`config.mk`:
```
export PLATFORM = asap7
export DESIGN_NAME = morse_sequencer
export DESIGN_NICKNAME = d
export VERILOG_FILES = /design/src/rtl/morse_pkg.sv /design/src/rtl/morse_tick_gen.sv /design/src/rtl/morse_sequencer.sv
export SDC_FILE = /design/constraint.sdc
export NUM_CORES = 1
export LEC_CHECK = 0
export ABC_AREA = 1
export BUFFER_PORTS_ARGS = -buffer_cell BUFx4_ASAP7_75t_R
export CAP_MARGIN = 40
export CORE_ASPECT_RATIO = 1.75
export CORE_UTILIZATION = 30
export CORNER = TC
export CTS_CLUSTER_SIZE = 14
export DETAILED_ROUTE_END_ITERATION = 10
export HOLD_SLACK_MARGIN = 12.0
export PLACE_DENSITY = 0.44
export SETUP_SLACK_MARGIN = 40.0
export SLEW_MARGIN = 20
export SYNTH_ARGS = -nofsm -noshare
export SYNTH_HDL_FRONTEND = slang
export SYNTH_HIERARCHICAL = 1
export SYNTH_MINIMUM_KEEP_SIZE = 0
export SYNTH_SLANG_ARGS = --single-unit
```
`constraint.sdc`:
```
# times in ps, capacitances in fF
create_clock -name Clock -period 445 [get_ports Clock]
set_input_delay 22.25 -clock Clock [delete_from_list [all_inputs] [get_ports Clock]]
set_output_delay 22.25 -clock Clock [all_outputs]
set_load 5 [all_outputs]
```
`src/rtl/morse_pkg.sv`:
```
// Shared definitions for the Morse letter sequencer.
// Holds the controller state encoding, the on/off pattern ROM for letters A-H
// and lookup functions returning each letter's pattern and length in units.
// Patterns are sent LSB first: 1 = lamp on, dot = 1 unit, dash = 3 units,
// with a 1-unit off gap between symbols inside a letter.
package morse_pkg;

  typedef enum logic [2:0] {
    IDLE = 3'd0,
    LOAD = 3'd1,
    SEND = 3'd2,
    GAP  = 3'd3,
    DONE = 3'd4
  } state_t;

  localparam logic [15:0] PAT_A = 16'h001D;
  localparam logic [15:0] PAT_B = 16'h0157;
  localparam logic [15:0] PAT_C = 16'h05D7;
  localparam logic [15:0] PAT_D = 16'h0057;
  localparam logic [15:0] PAT_E = 16'h0001;
  localparam logic [15:0] PAT_F = 16'h0175;
  localparam logic [15:0] PAT_G = 16'h0177;
  localparam logic [15:0] PAT_H = 16'h0055;

  localparam logic [3:0] LEN_A = 4'd5;
  localparam logic [3:0] LEN_B = 4'd9;
  localparam logic [3:0] LEN_C = 4'd11;
  localparam logic [3:0] LEN_D = 4'd7;
  localparam logic [3:0] LEN_E = 4'd1;
  localparam logic [3:0] LEN_F = 4'd9;
  localparam logic [3:0] LEN_G = 4'd9;
  localparam logic [3:0] LEN_H = 4'd7;

  // Unit pattern of the selected letter (0=A ... 7=H).
  function automatic logic [15:0] morse_pattern(input logic [2:0] sel);
    logic [15:0] pat_s;
    case (sel)
      3'd0:    pat_s = PAT_A;
      3'd1:    pat_s = PAT_B;
      3'd2:    pat_s = PAT_C;
      3'd3:    pat_s = PAT_D;
      3'd4:    pat_s = PAT_E;
      3'd5:    pat_s = PAT_F;
      3'd6:    pat_s = PAT_G;
      3'd7:    pat_s = PAT_H;
      default: pat_s = 16'h0000;
    endcase
    return pat_s;
  endfunction

  // Number of pattern units of the selected letter.
  function automatic logic [3:0] morse_len(input logic [2:0] sel);
    logic [3:0] len_s;
    case (sel)
      3'd0:    len_s = LEN_A;
      3'd1:    len_s = LEN_B;
      3'd2:    len_s = LEN_C;
      3'd3:    len_s = LEN_D;
      3'd4:    len_s = LEN_E;
      3'd5:    len_s = LEN_F;
      3'd6:    len_s = LEN_G;
      3'd7:    len_s = LEN_H;
      default: len_s = 4'd1;
    endcase
    return len_s;
  endfunction

endpackage

```
`src/rtl/morse_tick_gen.sv`:
```
// Unit prescaler for the Morse sequencer.
// Counts clock cycles while enabled and strobes tick for one cycle every
// TICK_DIV cycles. The strobe is decoded from the count register only.
// Ports:
//   Clock  - system clock, rising edge
//   reset  - asynchronous, active-high
//   clr    - synchronous clear of the count (dominates en)
//   en     - count enable
//   tick   - one-cycle strobe when the count equals TICK_DIV-1
module morse_tick_gen #(
  parameter int TICK_DIV = 25000000
) (
  input  logic Clock,
  input  logic reset,
  input  logic clr,
  input  logic en,
  output logic tick
);

  localparam int CNT_W = (TICK_DIV > 1) ? $clog2(TICK_DIV) : 1;
  localparam logic [CNT_W-1:0] CNT_MAX = CNT_W'(TICK_DIV - 1);
  localparam logic [CNT_W-1:0] CNT_ONE = CNT_W'(1);
  localparam logic [CNT_W-1:0] CNT_ZERO = {CNT_W{1'b0}};

  logic [CNT_W-1:0] cnt_r;
  logic [CNT_W-1:0] cnt_s;

  // Next count: clear, wrap at the end of a unit, or advance.
  always_comb begin
    cnt_s = cnt_r;
    if (clr) begin
      cnt_s = CNT_ZERO;
    end else if (en) begin
      if (cnt_r == CNT_MAX) begin
        cnt_s = CNT_ZERO;
      end else begin
        cnt_s = cnt_r + CNT_ONE;
      end
    end else begin
      cnt_s = cnt_r;
    end
  end

  // Count register.
  always_ff @(posedge Clock or posedge reset) begin
    if (reset) begin
      cnt_r <= CNT_ZERO;
    end else begin
      cnt_r <= cnt_s;
    end
  end

  assign tick = (cnt_r == CNT_MAX);

endmodule

```
`src/rtl/morse_sequencer.sv`:
```
// Morse letter sequencer: sends one letter (A-H) onto a single LED.
// A start request in IDLE latches sel; the letter pattern is loaded, shifted
// out one unit per prescaled tick, followed by GAP_UNITS off units, then a
// one-cycle done pulse. With repeat_mode high at the end of the gap, sel is
// re-sampled and the letter is sent again instead of finishing. abort returns
// to IDLE from any state without a done pulse.
// Ports:
//   Clock       - system clock, rising edge
//   reset       - asynchronous, active-high
//   start       - request, sampled only in IDLE
//   sel[2:0]    - letter select 0=A .. 7=H
//   repeat_mode - re-send instead of finishing when high at end of gap
//   abort       - terminates any transmission
//   led         - Morse output, 1 = lamp on
//   busy        - high in every state except IDLE
//   done        - one-cycle pulse on normal completion
//   tick        - one-cycle unit strobe
//   cur_sel     - latched letter being sent
// All of led/busy/done/tick/cur_sel are decoded from registers only.
module morse_sequencer
  import morse_pkg::*;
#(
  parameter int TICK_DIV  = 25000000,
  parameter int GAP_UNITS = 3
) (
  input  logic       Clock,
  input  logic       reset,
  input  logic       start,
  input  logic [2:0] sel,
  input  logic       repeat_mode,
  input  logic       abort,
  output logic       led,
  output logic       busy,
  output logic       done,
  output logic       tick,
  output logic [2:0] cur_sel
);

  localparam int GAP_W = $clog2(GAP_UNITS + 1);
  localparam logic [GAP_W-1:0] GAP_INIT = GAP_W'(GAP_UNITS);
  localparam logic [GAP_W-1:0] GAP_ONE  = GAP_W'(1);

  state_t           state_r;
  state_t           state_s;
  state_t           state_fsm_s;
  logic [15:0]      shreg_r;
  logic [15:0]      shreg_s;
  logic [3:0]       bitcnt_r;
  logic [3:0]       bitcnt_s;
  logic [GAP_W-1:0] gapcnt_r;
  logic [GAP_W-1:0] gapcnt_s;
  logic [2:0]       cur_sel_r;
  logic [2:0]       cur_sel_s;
  logic             timing_s;
  logic             pre_clr_s;

  // The prescaler only runs while units are being timed; an abort also
  // clears it so the next transmission starts on a full unit.
  assign timing_s  = (state_r == SEND) || (state_r == GAP);
  assign pre_clr_s = !timing_s || abort;

  morse_tick_gen #(
    .TICK_DIV(TICK_DIV)
  ) u_tick_gen (
    .Clock(Clock),
    .reset(reset),
    .clr  (pre_clr_s),
    .en   (timing_s),
    .tick (tick)
  );

  // Next-state and datapath update for the sequencing FSM.
  always_comb begin
    state_fsm_s = state_r;
    shreg_s     = shreg_r;
    bitcnt_s    = bitcnt_r;
    gapcnt_s    = gapcnt_r;
    cur_sel_s   = cur_sel_r;
    case (state_r)
      IDLE: begin
        if (start && !abort) begin
          cur_sel_s   = sel;
          state_fsm_s = LOAD;
        end else begin
          state_fsm_s = IDLE;
        end
      end
      LOAD: begin
        shreg_s     = morse_pattern(cur_sel_r);
        bitcnt_s    = morse_len(cur_sel_r);
        state_fsm_s = SEND;
      end
      SEND: begin
        if (tick) begin
          shreg_s  = {1'b0, shreg_r[15:1]};
          bitcnt_s = bitcnt_r - 4'd1;
          // bitcnt still holds the unit just finished, so 1 means last bit.
          if (bitcnt_r == 4'd1) begin
            gapcnt_s    = GAP_INIT;
            state_fsm_s = GAP;
          end else begin
            state_fsm_s = SEND;
          end
        end else begin
          state_fsm_s = SEND;
        end
      end
      GAP: begin
        if (tick) begin
          gapcnt_s = gapcnt_r - GAP_ONE;
          if (gapcnt_r == GAP_ONE) begin
            if (repeat_mode) begin
              cur_sel_s   = sel;
              state_fsm_s = LOAD;
            end else begin
              state_fsm_s = DONE;
            end
          end else begin
            state_fsm_s = GAP;
          end
        end else begin
          state_fsm_s = GAP;
        end
      end
      DONE: begin
        state_fsm_s = IDLE;
      end
      default: begin
        state_fsm_s = IDLE;
      end
    endcase

    // abort overrides every transition out of a non-IDLE state.
    if (abort && (state_r != IDLE)) begin
      state_s = IDLE;
    end else begin
      state_s = state_fsm_s;
    end
  end

  // State, shift register, counters and latched letter.
  always_ff @(posedge Clock or posedge reset) begin
    if (reset) begin
      state_r   <= IDLE;
      shreg_r   <= 16'h0000;
      bitcnt_r  <= 4'd0;
      gapcnt_r  <= {GAP_W{1'b0}};
      cur_sel_r <= 3'd0;
    end else begin
      state_r   <= state_s;
      shreg_r   <= shreg_s;
      bitcnt_r  <= bitcnt_s;
      gapcnt_r  <= gapcnt_s;
      cur_sel_r <= cur_sel_s;
    end
  end

  assign led     = (state_r == SEND) && shreg_r[0];
  assign busy    = (state_r != IDLE);
  assign done    = (state_r == DONE);
  assign cur_sel = cur_sel_r;

endmodule
```
---- Yosys cells after proc, flatten, opt, wreduce, memory -nomap -nowiden ----
Memories as Yosys holds them, arrays and structs flattened.
Cells that the tools add are included.
cells by class
  add/subtract/negate cells ............... 3
  equality and inequality tests ........... 13
  multiplexer cells ....................... 24
  reductions and logical operators ........ 16
operator list
  cell                     count
  $mux W25                 3
  $pmux W16 S2             1
  $mux W3                  9
  $add A25 B1 Y25 const B  1
  $eq A25 B25 Y1 const B   1
  $mux W16                 1
  $pmux W3 S4              1
  $ne A2 B2 Y1 const B     4
  $pmux W4 S2              1
  $reduce_bool A2 Y1       4
  $eq A3 B2 Y1 const B     2
  $mux W2                  3
  $pmux W3 S2              1
  $reduce_and A5 Y1        1
  $eq A4 B1 Y1 const B     1
  $mux W4                  1
  $ne A2 B1 Y1 const B     2
  $pmux W2 S2              1
  $reduce_and A4 Y1        1
  $sub A4 B1 Y4 const B    1
  $eq A3 B1 Y1 const B     1
  $eq A3 B3 Y1 const B     1
  $logic_and A1 B1 Y1      3
  $logic_not A3 Y1         1
  7 further kinds          10
word-level totals
  register bits ........................... 53
  ROM bits ................................ 96
  bits of input ports ..................... 8
  memories kept ........................... 2
memory list
  memory           words  bits a word  read ports  clocked after memory_dff  write ports  RTL line         text
  (no name shown)  8      9            1           0                         0            morse_pkg.sv:37  case (sel)
  (no name shown)  8      3            1           0                         0            morse_pkg.sv:54  case (sel)

---- Logic depth before layout (Yosys ltp) ----
Gate-level depths: netlist of the first run.
  word-level depth ........................ 5
  mapped depth ............................ 12

---- By module ----
Netlist of the first run, hierarchy kept.
by module, submodules not included
  module           instances  cells each  area an instance (um^2)  seq. area each (um^2)
  morse_tick_gen   1          226         28.927                   9.477
  morse_sequencer  1          172         23.401                   8.719

---- Worst setup path after synthesis of the first run ----
No wires, ideal clock.
  kind .................................... register -> register
  from .................................... register u_tick_gen.cnt_r[1]
  to ...................................... register bitcnt_r[3]
  setup time .............................. 23.9 ps
  arrival time ............................ 338.7 ps
  setup slack ............................. 82.4 ps
  cell stages (with the launch flop) ...... 10
  buffers on the path ..................... 1
  path through ............................ DFFASRHQNx1 NOR2x2 AND2x4 AND4x2 AND4x1 INVx1 NAND3x1 BUFx3 AOI21x1 AOI21x1
between the ends
  longest elaborated chain between the ends .. 3
RTL lines
  what                                RTL line                text
  start, declared                     morse_tick_gen.sv:25    logic [CNT_W-1:0] cnt_r;
  start signal, assigned              morse_tick_gen.sv:49    cnt_r <= cnt_s;
  $eq A25 B25 Y1                      morse_tick_gen.sv:53    assign tick = (cnt_r == CNT_MAX);
  net tick                            morse_sequencer.sv:35   output logic tick,
  $ne A2 B2 Y1 (no source line)       -
  $reduce_and A2 Y1 (no source line)  -
  end signal, assigned                morse_sequencer.sv:152  bitcnt_r <= bitcnt_s;
  end, declared                       morse_sequencer.sv:48   logic [3:0] bitcnt_r;
The timed path passes the listed nets, and every way through them passes these cells.
A chain may end at the register's enable or synchronous reset.

---- Final worst setup path of the first run ----
  from .................................... register u_tick_gen.cnt_r[1]
  to ...................................... register shreg_r[7]
between the ends
  longest elaborated chain between the ends .. 3
RTL lines
  what                                RTL line                text
  $eq A25 B25 Y1                      morse_tick_gen.sv:53
  $ne A2 B2 Y1 (no source line)       -
  $reduce_and A2 Y1 (no source line)  -
  end signal, assigned                morse_sequencer.sv:151  shreg_r <= shreg_s;
  end, declared                       morse_sequencer.sv:46   logic [15:0] shreg_r;
No other way between the ends.

==> results of run 1 <==
[cell families after synthesis]
family	share of synthesized area [%]
other	0.167
and+or+nand+nor	37.7
xor gates and xnor gates	2.15
AOI/OAI and AO/OA	17.6
buffers and inverters	7.63
DFF	34.8
[power groups by stage]
stage / clock (uW) / combinational [uW] / sequential, uW
after global routing: 78.2 / 320 / 158
after detailed placement: 0 / 303 / 159
after floorplan: 0 / 283 / 152
after CTS: 75.8 / 305 / 156
final: 72.7 / 303 / 156
after global placement: 0 / 303 / 159
[through the flow]
step / area [um2] / total power [uW]
after floorplan: 54.3 / 435
after global placement: 58.3 / 462
after detailed placement: 58.3 / 463
after CTS: 59.7 / 537
after global routing: 60.2 / 556
final: 60.2 / 531
[cell usage after synthesis (2+ instances only)]
cell	count
BUFx3_ASAP7_75t_R	4
AND3x1_ASAP7_75t_R	16
XOR2x2_ASAP7_75t_R	3
DFFASRHQNx1_ASAP7_75t_R	48
NOR3x1_ASAP7_75t_R	8
BUFx6f_ASAP7_75t_R	4
AND4x1_ASAP7_75t_R	4
AOI22x1_ASAP7_75t_R	2
INVx1_ASAP7_75t_R	48
OR3x1_ASAP7_75t_R	2
NOR2x2_ASAP7_75t_R	9
TIEHIx1_ASAP7_75t_R	2
OAI21x1_ASAP7_75t_R	30
BUFx12f_ASAP7_75t_R	2
AOI211x1_ASAP7_75t_R	2
INVx2_ASAP7_75t_R	3
AOI21x1_ASAP7_75t_R	23
AO21x1_ASAP7_75t_R	15
OA21x2_ASAP7_75t_R	8
NAND2x2_ASAP7_75t_R	3
NAND2x1_ASAP7_75t_R	48
AND2x2_ASAP7_75t_R	16
XNOR2x2_ASAP7_75t_R	4
NAND3x1_ASAP7_75t_R	14
NOR2x1_ASAP7_75t_R	72
[worst min-delay path by stage]
| stage | cells after the start | to | startpoint | slack (ps) |
|---|---|---|---|---|
| floorplan | 2 | cur_sel[0] | sel[0] | 28 |
| global placement | 3 | cur_sel[0] | sel[0] | 54 |
| detailed placement | 3 | cur_sel[0] | sel[0] | 54 |
| CTS | 5 | cur_sel[0] | sel[0] | 13 |
| global route | 5 | cur_sel[0] | sel[0] | 14 |
| finish | 5 | state_r[0] | abort | 16 |
[final cells by class]
cell class / count / area (um2) / area share [%]
repair buffers: 33 / 3.03 / 5.03
clock buffers: 5 / 0.510 / 0.847
multi-input cells: 284 / 30.0 / 49.9
well taps: 128 / 3.73 / 6.20
clock inverters: 3 / 0.277 / 0.460
flip-flops and latches: 48 / 18.2 / 30.2
inverters: 52 / 2.35 / 3.90
tie cells: 48 / 2.10 / 3.48
[worst min-delay path, delay by kind of cell]
kind | cells | cell delay, ps
buf+inv | 3 | 49
compound gates | 1 | 8
simple gates | 1 | 15
[sequential cells by signal (all words and copies together) (netlist names)]
register / count
bitcnt_r: 4
state_r: 3
shreg_r: 11
cur_sel: 3
gapcnt_r: 2
u_tick_gen/cnt_r: 25
[layer usage]
metal  vias up  track usage [%]  share of wire (%)
M5           0             1.67                1.9
M1        1365                -                  -
M6           0                0                  0
M2        1999             10.5                 32
M3          68             15.8                 64
M7           -                0                  0
M4          10             1.02                2.4
[repair_timing]
| item | CTS | global route |
|---|---|---|
| hold buffers | 9 | 3 |
| endpoints found under the setup margin | 0 | 0 |
| endpoints found under the hold margin | 6 | 25 |
==> results_tabular.tex, run 1 <==
\begin{tabular}{lr}
\hline
Metric & Value \\
\hline
\multicolumn{2}{l}{\textbf{Status}} \\
\quad Status & complete, no violations \\
\multicolumn{2}{l}{\textbf{Clocking}} \\
\quad Clock buffers created by TritonCTS & 5 \\
\quad Max Buffers Root-to-Sink & 2 \\
\quad Clock-pin transition on the worst setup and hold timing paths & 30 ps \\
\quad Clock tree from TritonCTS & done \\
\quad Buffer count from post-CTS setup fixing & 0 \\
\quad Quantity of gates resized following cts & 0 \\
\quad CTS Root Buffer Type & BUFx4\_ASAP7\_75t\_R \\
\quad Worst-skew pair later-pin latency & 62 ps \\
\quad Clk sink count & 48 \\
\quad \# H-tree levels & 2 \\
\multicolumn{2}{l}{\textbf{Cells and area}} \\
\quad Number of filler instances in the final layout & 910 \\
\quad \# nets final & 480 \\
\quad Most frequent cells in the layout & NOR2x1\_ASAP7\_75t\_R, INVx1\_ASAP7\_75t\_R, NAND2x1\_ASAP7\_75t\_R, DFFASRHQNx1\_ASAP7\_75t\_R, TIEHIx1\_ASAP7\_75t\_R \\
\quad Antenna diodes & 0 \\
\quad Leading cell type in the layout, fill and taps excluded & NOR2x1\_ASAP7\_75t\_R \\
\quad Layout-stage area growth over the synthesis result & 15.1\% \\
\quad Non-Filler Instances & 601 \\
\quad Proportion of layout cells with a drive suffix above 1 & 19.7\% \\
\quad Finished Core Util & 35.1\% \\
\multicolumn{2}{l}{\textbf{STA}} \\
\quad Worst Tran Pin Value & 212 ps \\
\quad Crit path setup slack, layout & 78.9 ps \\
\quad Shortest clock period the worst path allows after layout & 366 ps \\
\quad Final period utilization & 82.3\% \\
\quad Final hold vios & 0 \\
\quad Setup TNS & 0 ps \\
\quad Max-slew violation total from the final report & 0 \\
\quad Worst hold-check slack & 15.9 ps \\
\quad Unrepaired setup endpoints after global routing & false \\
\quad Headroom to the max-slew limit & 33.6\% \\
\quad Worst clock skew & 5.17 ps \\
\quad Maximum clock rate & 2730 MHz \\
\quad Finish-stage setup viols & 0 \\
\multicolumn{2}{l}{\textbf{Critical path}} \\
\quad Startpoint Class & flop \\
\quad Signal arrival time at the worst endpoint & 422 ps \\
\quad Critical path's most frequent cell & OAI21x1\_ASAP7\_75t\_R \\
\quad Maximum fanout along the worst path & 17 \\
\quad Critical path's top delay family & simple AND/OR/NAND/NOR gates \\
\quad Highest cell delay on the worst timing path & 84 ps \\
\quad Worst setup slack for register-to-register paths & 79 ps \\
\quad End point of the critical path & shreg\_r[7] \\
\quad Worst path depth & 7 \\
\quad Logic depth of the worst register-to-register path & 7 \\
\quad Launching point of the worst reg2reg path & u\_tick\_gen/cnt\_r[1] \\
\quad Required time worst endpoint & 501 ps \\
\quad Critical Path Sink Type & flop \\
\quad Number of buffers and inverters on the critical path & 0 \\
\quad Critical Path Source & u\_tick\_gen/cnt\_r[1] \\
\quad Cell with the largest stage delay on the worst path & DFFASRHQNx1\_ASAP7\_75t\_R \\
\quad Cell-by-cell listing of the critical path & NOR2x2, AND2x4, AND4x2, AND4x1, OAI21x1, NAND2x1, OAI21x1 \\
\quad Capturing point of the worst reg2reg path & shreg\_r[7] \\
\quad Worst setup path category & reg2reg \\
\multicolumn{2}{l}{\textbf{Global routing}} \\
\quad First-pass GRT wire length & 1790 um \\
\quad Overall fraction of global-route tracks in use & 6.14\% \\
\quad GRT Residual Overflow & 0 \\
\quad Vias in the first global route & 3,268 \\
\quad Maximum number of pins on one net before global-route repair & 26 \\
\multicolumn{2}{l}{\textbf{Power and ir drop}} \\
\quad Power density over cell area & 8810 nW/um2 \\
\quad Leakage Power & 0.0378 uW \\
\quad Switching power & 272 uW \\
\quad Power share of the clock group & 13.7\% \\
\quad Peak VDD IR & 2.95 mV \\
\quad Sequential cell fraction of total power & 29.3\% \\
\quad Comb power frac & 57.0\% \\
\quad Sw Ratio & 51.2\% \\
\quad Power Internal & 259 uW \\
\multicolumn{2}{l}{\textbf{Logic synthesis}} \\
\quad Dominant cell type by area after synthesis & DFFASRHQNx1\_ASAP7\_75t\_R \\
\quad Seq/Total Area, Yosys & 34.8\% \\
\quad Post-Synthesis Cells & 398 \\
\quad Mean post-synth cell area & 0.131 um2 \\
\quad Netlist area before placement & 52.3 um2 \\
\quad Number of storage elements in the synthesis netlist & 48 \\
\quad Distinct cell type count of the synthesized netlist & 33 \\
\quad Proportion of netlist area held by the largest area contributor & 34.8\% \\
\quad Largest cells by area after synthesis & DFFASRHQNx1\_ASAP7\_75t\_R, NOR2x1\_ASAP7\_75t\_R, NAND2x1\_ASAP7\_75t\_R \\
\quad Share of async-settable or async-resettable flops after synthesis & 100\% \\
\quad Total of warnings raised by yosys & 33 \\
\quad Most frequently used flop master after synthesis & DFFASRHQNx1\_ASAP7\_75t\_R \\
\multicolumn{2}{l}{\textbf{Floorplan}} \\
\quad Chip Height & 19.5 um \\
\quad Full die area & 233 um2 \\
\quad Starting density of the core & 30.5\% \\
\quad Die width & 12.0 um \\
\quad Number of placed I/O pins & 15 \\
\quad FP Rows & 64 \\
\quad Total core area & 172 um2 \\
\multicolumn{2}{l}{\textbf{Drt}} \\
\quad Number of DRC markers after the initial detailed-route iteration & 36 \\
\quad M4 WL post-DR & 27 um \\
\quad First-pass iteration count of the detailed router & 2 \\
\quad Number of nets with antenna violations after detailed routing & 0 \\
\quad Vias post-DR & 3,442 \\
\quad Detailed-routed wire length on M3 & 726 um \\
\quad Drt via density & 5.73 \\
\quad \# DRC & 0 \\
\quad Wirelength, routed & 1140 um \\
\quad Post-route M2 wirelength & 365 um \\
\quad Routed length per instance & 1.90 um \\
\multicolumn{2}{l}{\textbf{Min path}} \\
\quad Worst min-delay path class & in2reg \\
\multicolumn{2}{l}{\textbf{Placed design}} \\
\quad Cells after DPL & 579 \\
\quad Place WS & 79.2 ps \\
\quad HPWL reported at the end of detailed placement & 915 um \\
\quad Global placement routability congestion & 0.504 \\
\quad I/O Buffers & 14 \\
\multicolumn{2}{l}{\textbf{Job}} \\
\quad Number of max-cap violations & 0 \\
\hline
\end{tabular}
Power figures use the tool's default switching activity.
==> run 2, diff against run 1 <==
==> constraint.sdc (replaced) <==
# times in ps, capacitances in fF
create_clock -name Clock -period 340 [get_ports Clock]
set_input_delay 17 -clock Clock [delete_from_list [all_inputs] [get_ports Clock]]
set_output_delay 17 -clock Clock [all_outputs]
set_load 5 [all_outputs]
==> run 2 against run 1 <==
  * Final cell count rose by 6.7%
  * Die area unchanged
  * Critical path depth up 1
  * Routed wire length grew 4.6%
  * Global-route usage increased by 0.28 points
  * Critical path type unchanged
  * Maximum frequency rose by 21%
  * Design area rose by 7.6%
  * Largest cell class unchanged
  * Clock skew decreased by 1.2 ps
  * Hold slack got worse by 3.9 ps
  * Non-clock buffer count increased by 39
==> results_tabular.tex, run 2 (same netlist as run 1, synthesis figures left out) <==
\begin{tabular}{lr}
\hline
Metric & Value \\
\hline
\multicolumn{2}{l}{\textbf{Drt}} \\
\quad \# DRC & 0 (unchanged) \\
\quad Vias post-DR & 3,561 (+3.5\%) \\
\quad Routed length per instance & 1.86 um (-2.0\%) \\
\quad Detailed-routed wire length on M3 & 781 um (+7.6\%) \\
\quad Number of nets with antenna violations after detailed routing & 0 (unchanged) \\
\quad Number of DRC markers after the initial detailed-route iteration & 46 (+28\%) \\
\quad First-pass iteration count of the detailed router & 3 (+1) \\
\quad M4 WL post-DR & 34 um (+26\%) \\
\quad Drt via density & 5.56 (-3.0\%) \\
\quad Post-route M2 wirelength & 360 um (-1.4\%) \\
\quad Wirelength, routed & 1190 um (+4.6\%) \\
\quad Highest Signal Layer & M5 \\
\multicolumn{2}{l}{\textbf{Placed design}} \\
\quad Global placement routability congestion & 0.569 (+13\%) \\
\quad HPWL reported at the end of detailed placement & 946 um (+3.4\%) \\
\quad I/O Buffers & 14 (unchanged) \\
\quad Cells after DPL & 599 (+3.5\%) \\
\quad Place WS & 8.45 ps (-70.7 ps) \\
\multicolumn{2}{l}{\textbf{Cells and area}} \\
\quad Biggest registers after layout & u\_tick\_gen/cnt\_r x25, shreg\_r x11, bitcnt\_r x4 \\
\quad Top reg by flops & u\_tick\_gen/cnt\_r \\
\quad Antenna diodes & 0 (unchanged) \\
\quad Non-Filler Instances & 641 (+6.7\%) \\
\quad Most frequent cells in the layout & NOR2x1\_ASAP7\_75t\_R, DFFASRHQNx1\_ASAP7\_75t\_R, TIEHIx1\_ASAP7\_75t\_R \\
\quad Number of filler instances in the final layout & 878 (-3.5\%) \\
\quad Layout-stage area growth over the synthesis result & 23.9\% \\
\quad Leading cell type in the layout, fill and taps excluded & NOR2x1\_ASAP7\_75t\_R \\
\quad Number of flip-flops under the largest register name & 25 (unchanged) \\
\quad \# nets final & 520 (+8.3\%) \\
\quad Register area & 18.2 um2 (unchanged) \\
\quad Multi-input gate area & 31.0 um2 (+3.2\%) \\
\quad Proportion of layout cells with a drive suffix above 1 & 28.5\% (+8.8 points) \\
\multicolumn{2}{l}{\textbf{Clocking}} \\
\quad Worst-skew pair later-pin latency & 60 ps (-2 ps) \\
\quad Clk sink count & 48 (unchanged) \\
\quad Max Buffers Root-to-Sink & 2 (unchanged) \\
\quad Clock buffers created by TritonCTS & 5 (unchanged) \\
\quad \# H-tree levels & 2 (unchanged) \\
\quad CTS Root Buffer Type & BUFx4\_ASAP7\_75t\_R \\
\quad Clock-pin transition on the worst setup and hold timing paths & 29 ps (about the same) \\
\quad Clock tree from TritonCTS & done \\
\multicolumn{2}{l}{\textbf{Power and ir drop}} \\
\quad Sequential cell fraction of total power & 26.2\% (-3.1 points) \\
\quad Peak VDD IR & 3.17 mV (+7.5\%) \\
\quad Leakage Power & 0.0463 uW (+23\%) \\
\quad Comb power frac & 60.7\% (+3.7 points) \\
\quad Switching power & 368 uW (+36\%) \\
\quad Power share of the clock group & 13.1\% (-0.6 points) \\
\quad Sw Ratio & 48.6\% (-2.6 points) \\
\quad Power density over cell area & 11,700 nW/um2 (+33\%) \\
\quad Power Internal & 390 uW (+50\%) \\
\multicolumn{2}{l}{\textbf{Critical path}} \\
\quad Startpoint Class & flop \\
\quad Critical Path Sink Type & flop \\
\quad Maximum fanout along the worst path & 6 (-11) \\
\quad Required time worst endpoint & 383 ps (-119 ps) \\
\quad Signal arrival time at the worst endpoint & 346 ps (-76 ps) \\
\quad Worst setup path category & reg2reg \\
\multicolumn{2}{l}{\textbf{Global routing}} \\
\quad Vias in the first global route & 3,454 (+5.7\%) \\
\quad GRT Residual Overflow & 0 (unchanged) \\
\quad First-pass GRT wire length & 1840 um (+2.8\%) \\
\quad Maximum number of pins on one net before global-route repair & 26 (unchanged) \\
\quad Overall fraction of global-route tracks in use & 6.42\% (+0.28 points) \\
\multicolumn{2}{l}{\textbf{Floorplan}} \\
\quad Total core area & 172 um2 (unchanged) \\
\quad Chip Height & 19.5 um (unchanged) \\
\quad FP Rows & 64 (unchanged) \\
\quad Number of placed I/O pins & 15 (unchanged) \\
\quad Full die area & 233 um2 (unchanged) \\
\quad Die width & 12.0 um (unchanged) \\
\quad Starting density of the core & 30.5\% (unchanged) \\
\multicolumn{2}{l}{\textbf{STA}} \\
\quad Final period utilization & 89.2\% (+7.0 points) \\
\quad Maximum clock rate & 3300 MHz (+21\%) \\
\quad Finish-stage setup viols & 0 (unchanged) \\
\quad Worst clock skew & 3.94 ps (-1.23 ps) \\
\quad Worst Tran Pin Value & 232 ps (+19.8 ps) \\
\quad Worst hold-check slack & 12.0 ps (-3.87 ps) \\
\quad Unrepaired setup endpoints after global routing & true \\
\quad Shortest clock period the worst path allows after layout & 303 ps (-62.7 ps) \\
\quad Setup TNS & 0 ps (unchanged) \\
\quad Final hold vios & 0 (unchanged) \\
\quad Max-slew violation total from the final report & 0 (unchanged) \\
\quad Crit path setup slack, layout & 36.6 ps (-42.3 ps) \\
\quad Headroom to the max-slew limit & 27.4\% (-6.2 points) \\
\multicolumn{2}{l}{\textbf{Job}} \\
\quad Number of max-cap violations & 0 (unchanged) \\
\multicolumn{2}{l}{\textbf{Status}} \\
\quad Status & complete, no violations \\
\multicolumn{2}{l}{\textbf{Min path}} \\
\quad Worst min-delay path class & in2async \\
\hline
\end{tabular}
[run 2: changes by cell type in the layout (fill, tap and decap cells not counted), moves of 2 or more]
cell / change
BUFx3_ASAP7_75t_R: +38
NAND2x1_ASAP7_75t_R: -5
NAND2x2_ASAP7_75t_R: +5
BUFx4f_ASAP7_75t_R: +2
INVx1_ASAP7_75t_R: -2
NAND3x2_ASAP7_75t_R: +2
[run 2: layout make-up]
| class | count | area share [%] |
|---|---|---|
| clock buffers | 7 | 1.17 |
| well taps | 128 | 5.76 |
| repair buffers | 72 | 10.1 |
| flip-flops and latches | 48 | 28.1 |
| inverters | 52 | 3.73 |
| tie cells | 48 | 3.24 |
| multi-input cells | 285 | 47.8 |
| clock inverters | 1 | 0.135 |
[run 2: final timing paths]
kind	start	to	slack [ps]	cells past startpoint
worst max-delay path	u_tick_gen/cnt_r[2]	bitcnt_r[3]	37	8
worst min-delay path	reset	bitcnt_r[0]	12	2
worst max register to register	u_tick_gen/cnt_r[2]	bitcnt_r[3]	37	8
worst min register to register	shreg_r[10]	shreg_r[10]	57	1
max in group asynchronous	reset	u_tick_gen/cnt_r[18]	281	2
min in group Clock	sel[1]	cur_sel[1]	16	5
[run 2: metal layers]
layer	GRT usage, %	vias up
M3	17.2	73
M7	0	-
M5	1.50	0
M4	1.07	10
M2	10.3	2033
M6	0	0
M1	-	1445
[run 2: repair_timing]
item / 4_1_cts / 5_1_grt
hold endpoints to repair: 6 / 0
hold buffers: 11 / 0
pin swaps: 9 / 7
cloned: 1 / 0
setup endpoints to repair: 31 / 26
gates resized for setup: 5 / 8
setup buffers: 15 / 7
[run 2: power by group through the flow]
| stage | combinational, uW | sequential [uW] | clock (uW) |
|---|---|---|---|
| after floorplan | 374 | 199 | 0 |
| after global placement | 410 | 208 | 0 |
| after detailed placement | 411 | 208 | 0 |
| after CTS | 447 | 199 | 103 |
| after global routing | 485 | 202 | 108 |
| final | 460 | 199 | 99.4 |
[run 2: critical path: stages, from the launching register on]
cell and delay [ps]:
DFFASRHQNx1_ASAP7_75t_R 74, NOR2x2_ASAP7_75t_R 17, AND2x4_ASAP7_75t_R 21, AND4x2_ASAP7_75t_R 33, AND4x2_ASAP7_75t_R 51, INVx2_ASAP7_75t_R 23, NAND3x2_ASAP7_75t_R 33, AOI21x1_ASAP7_75t_R 16
AOI21x1_ASAP7_75t_R 14
[run 2: through the flow]
| stage | utilization (%) | cell area, um2 | power (uW) |
|---|---|---|---|
| after floorplan | - | 54.9 | 573 |
| after global routing | 37.8 | 64.9 | 794 |
| after CTS | 37.3 | 64.0 | 749 |
| final | 37.8 | 64.9 | 758 |
| after global placement | 35.3 | 60.5 | 618 |
| after detailed placement | 35.3 | 60.5 | 619 |
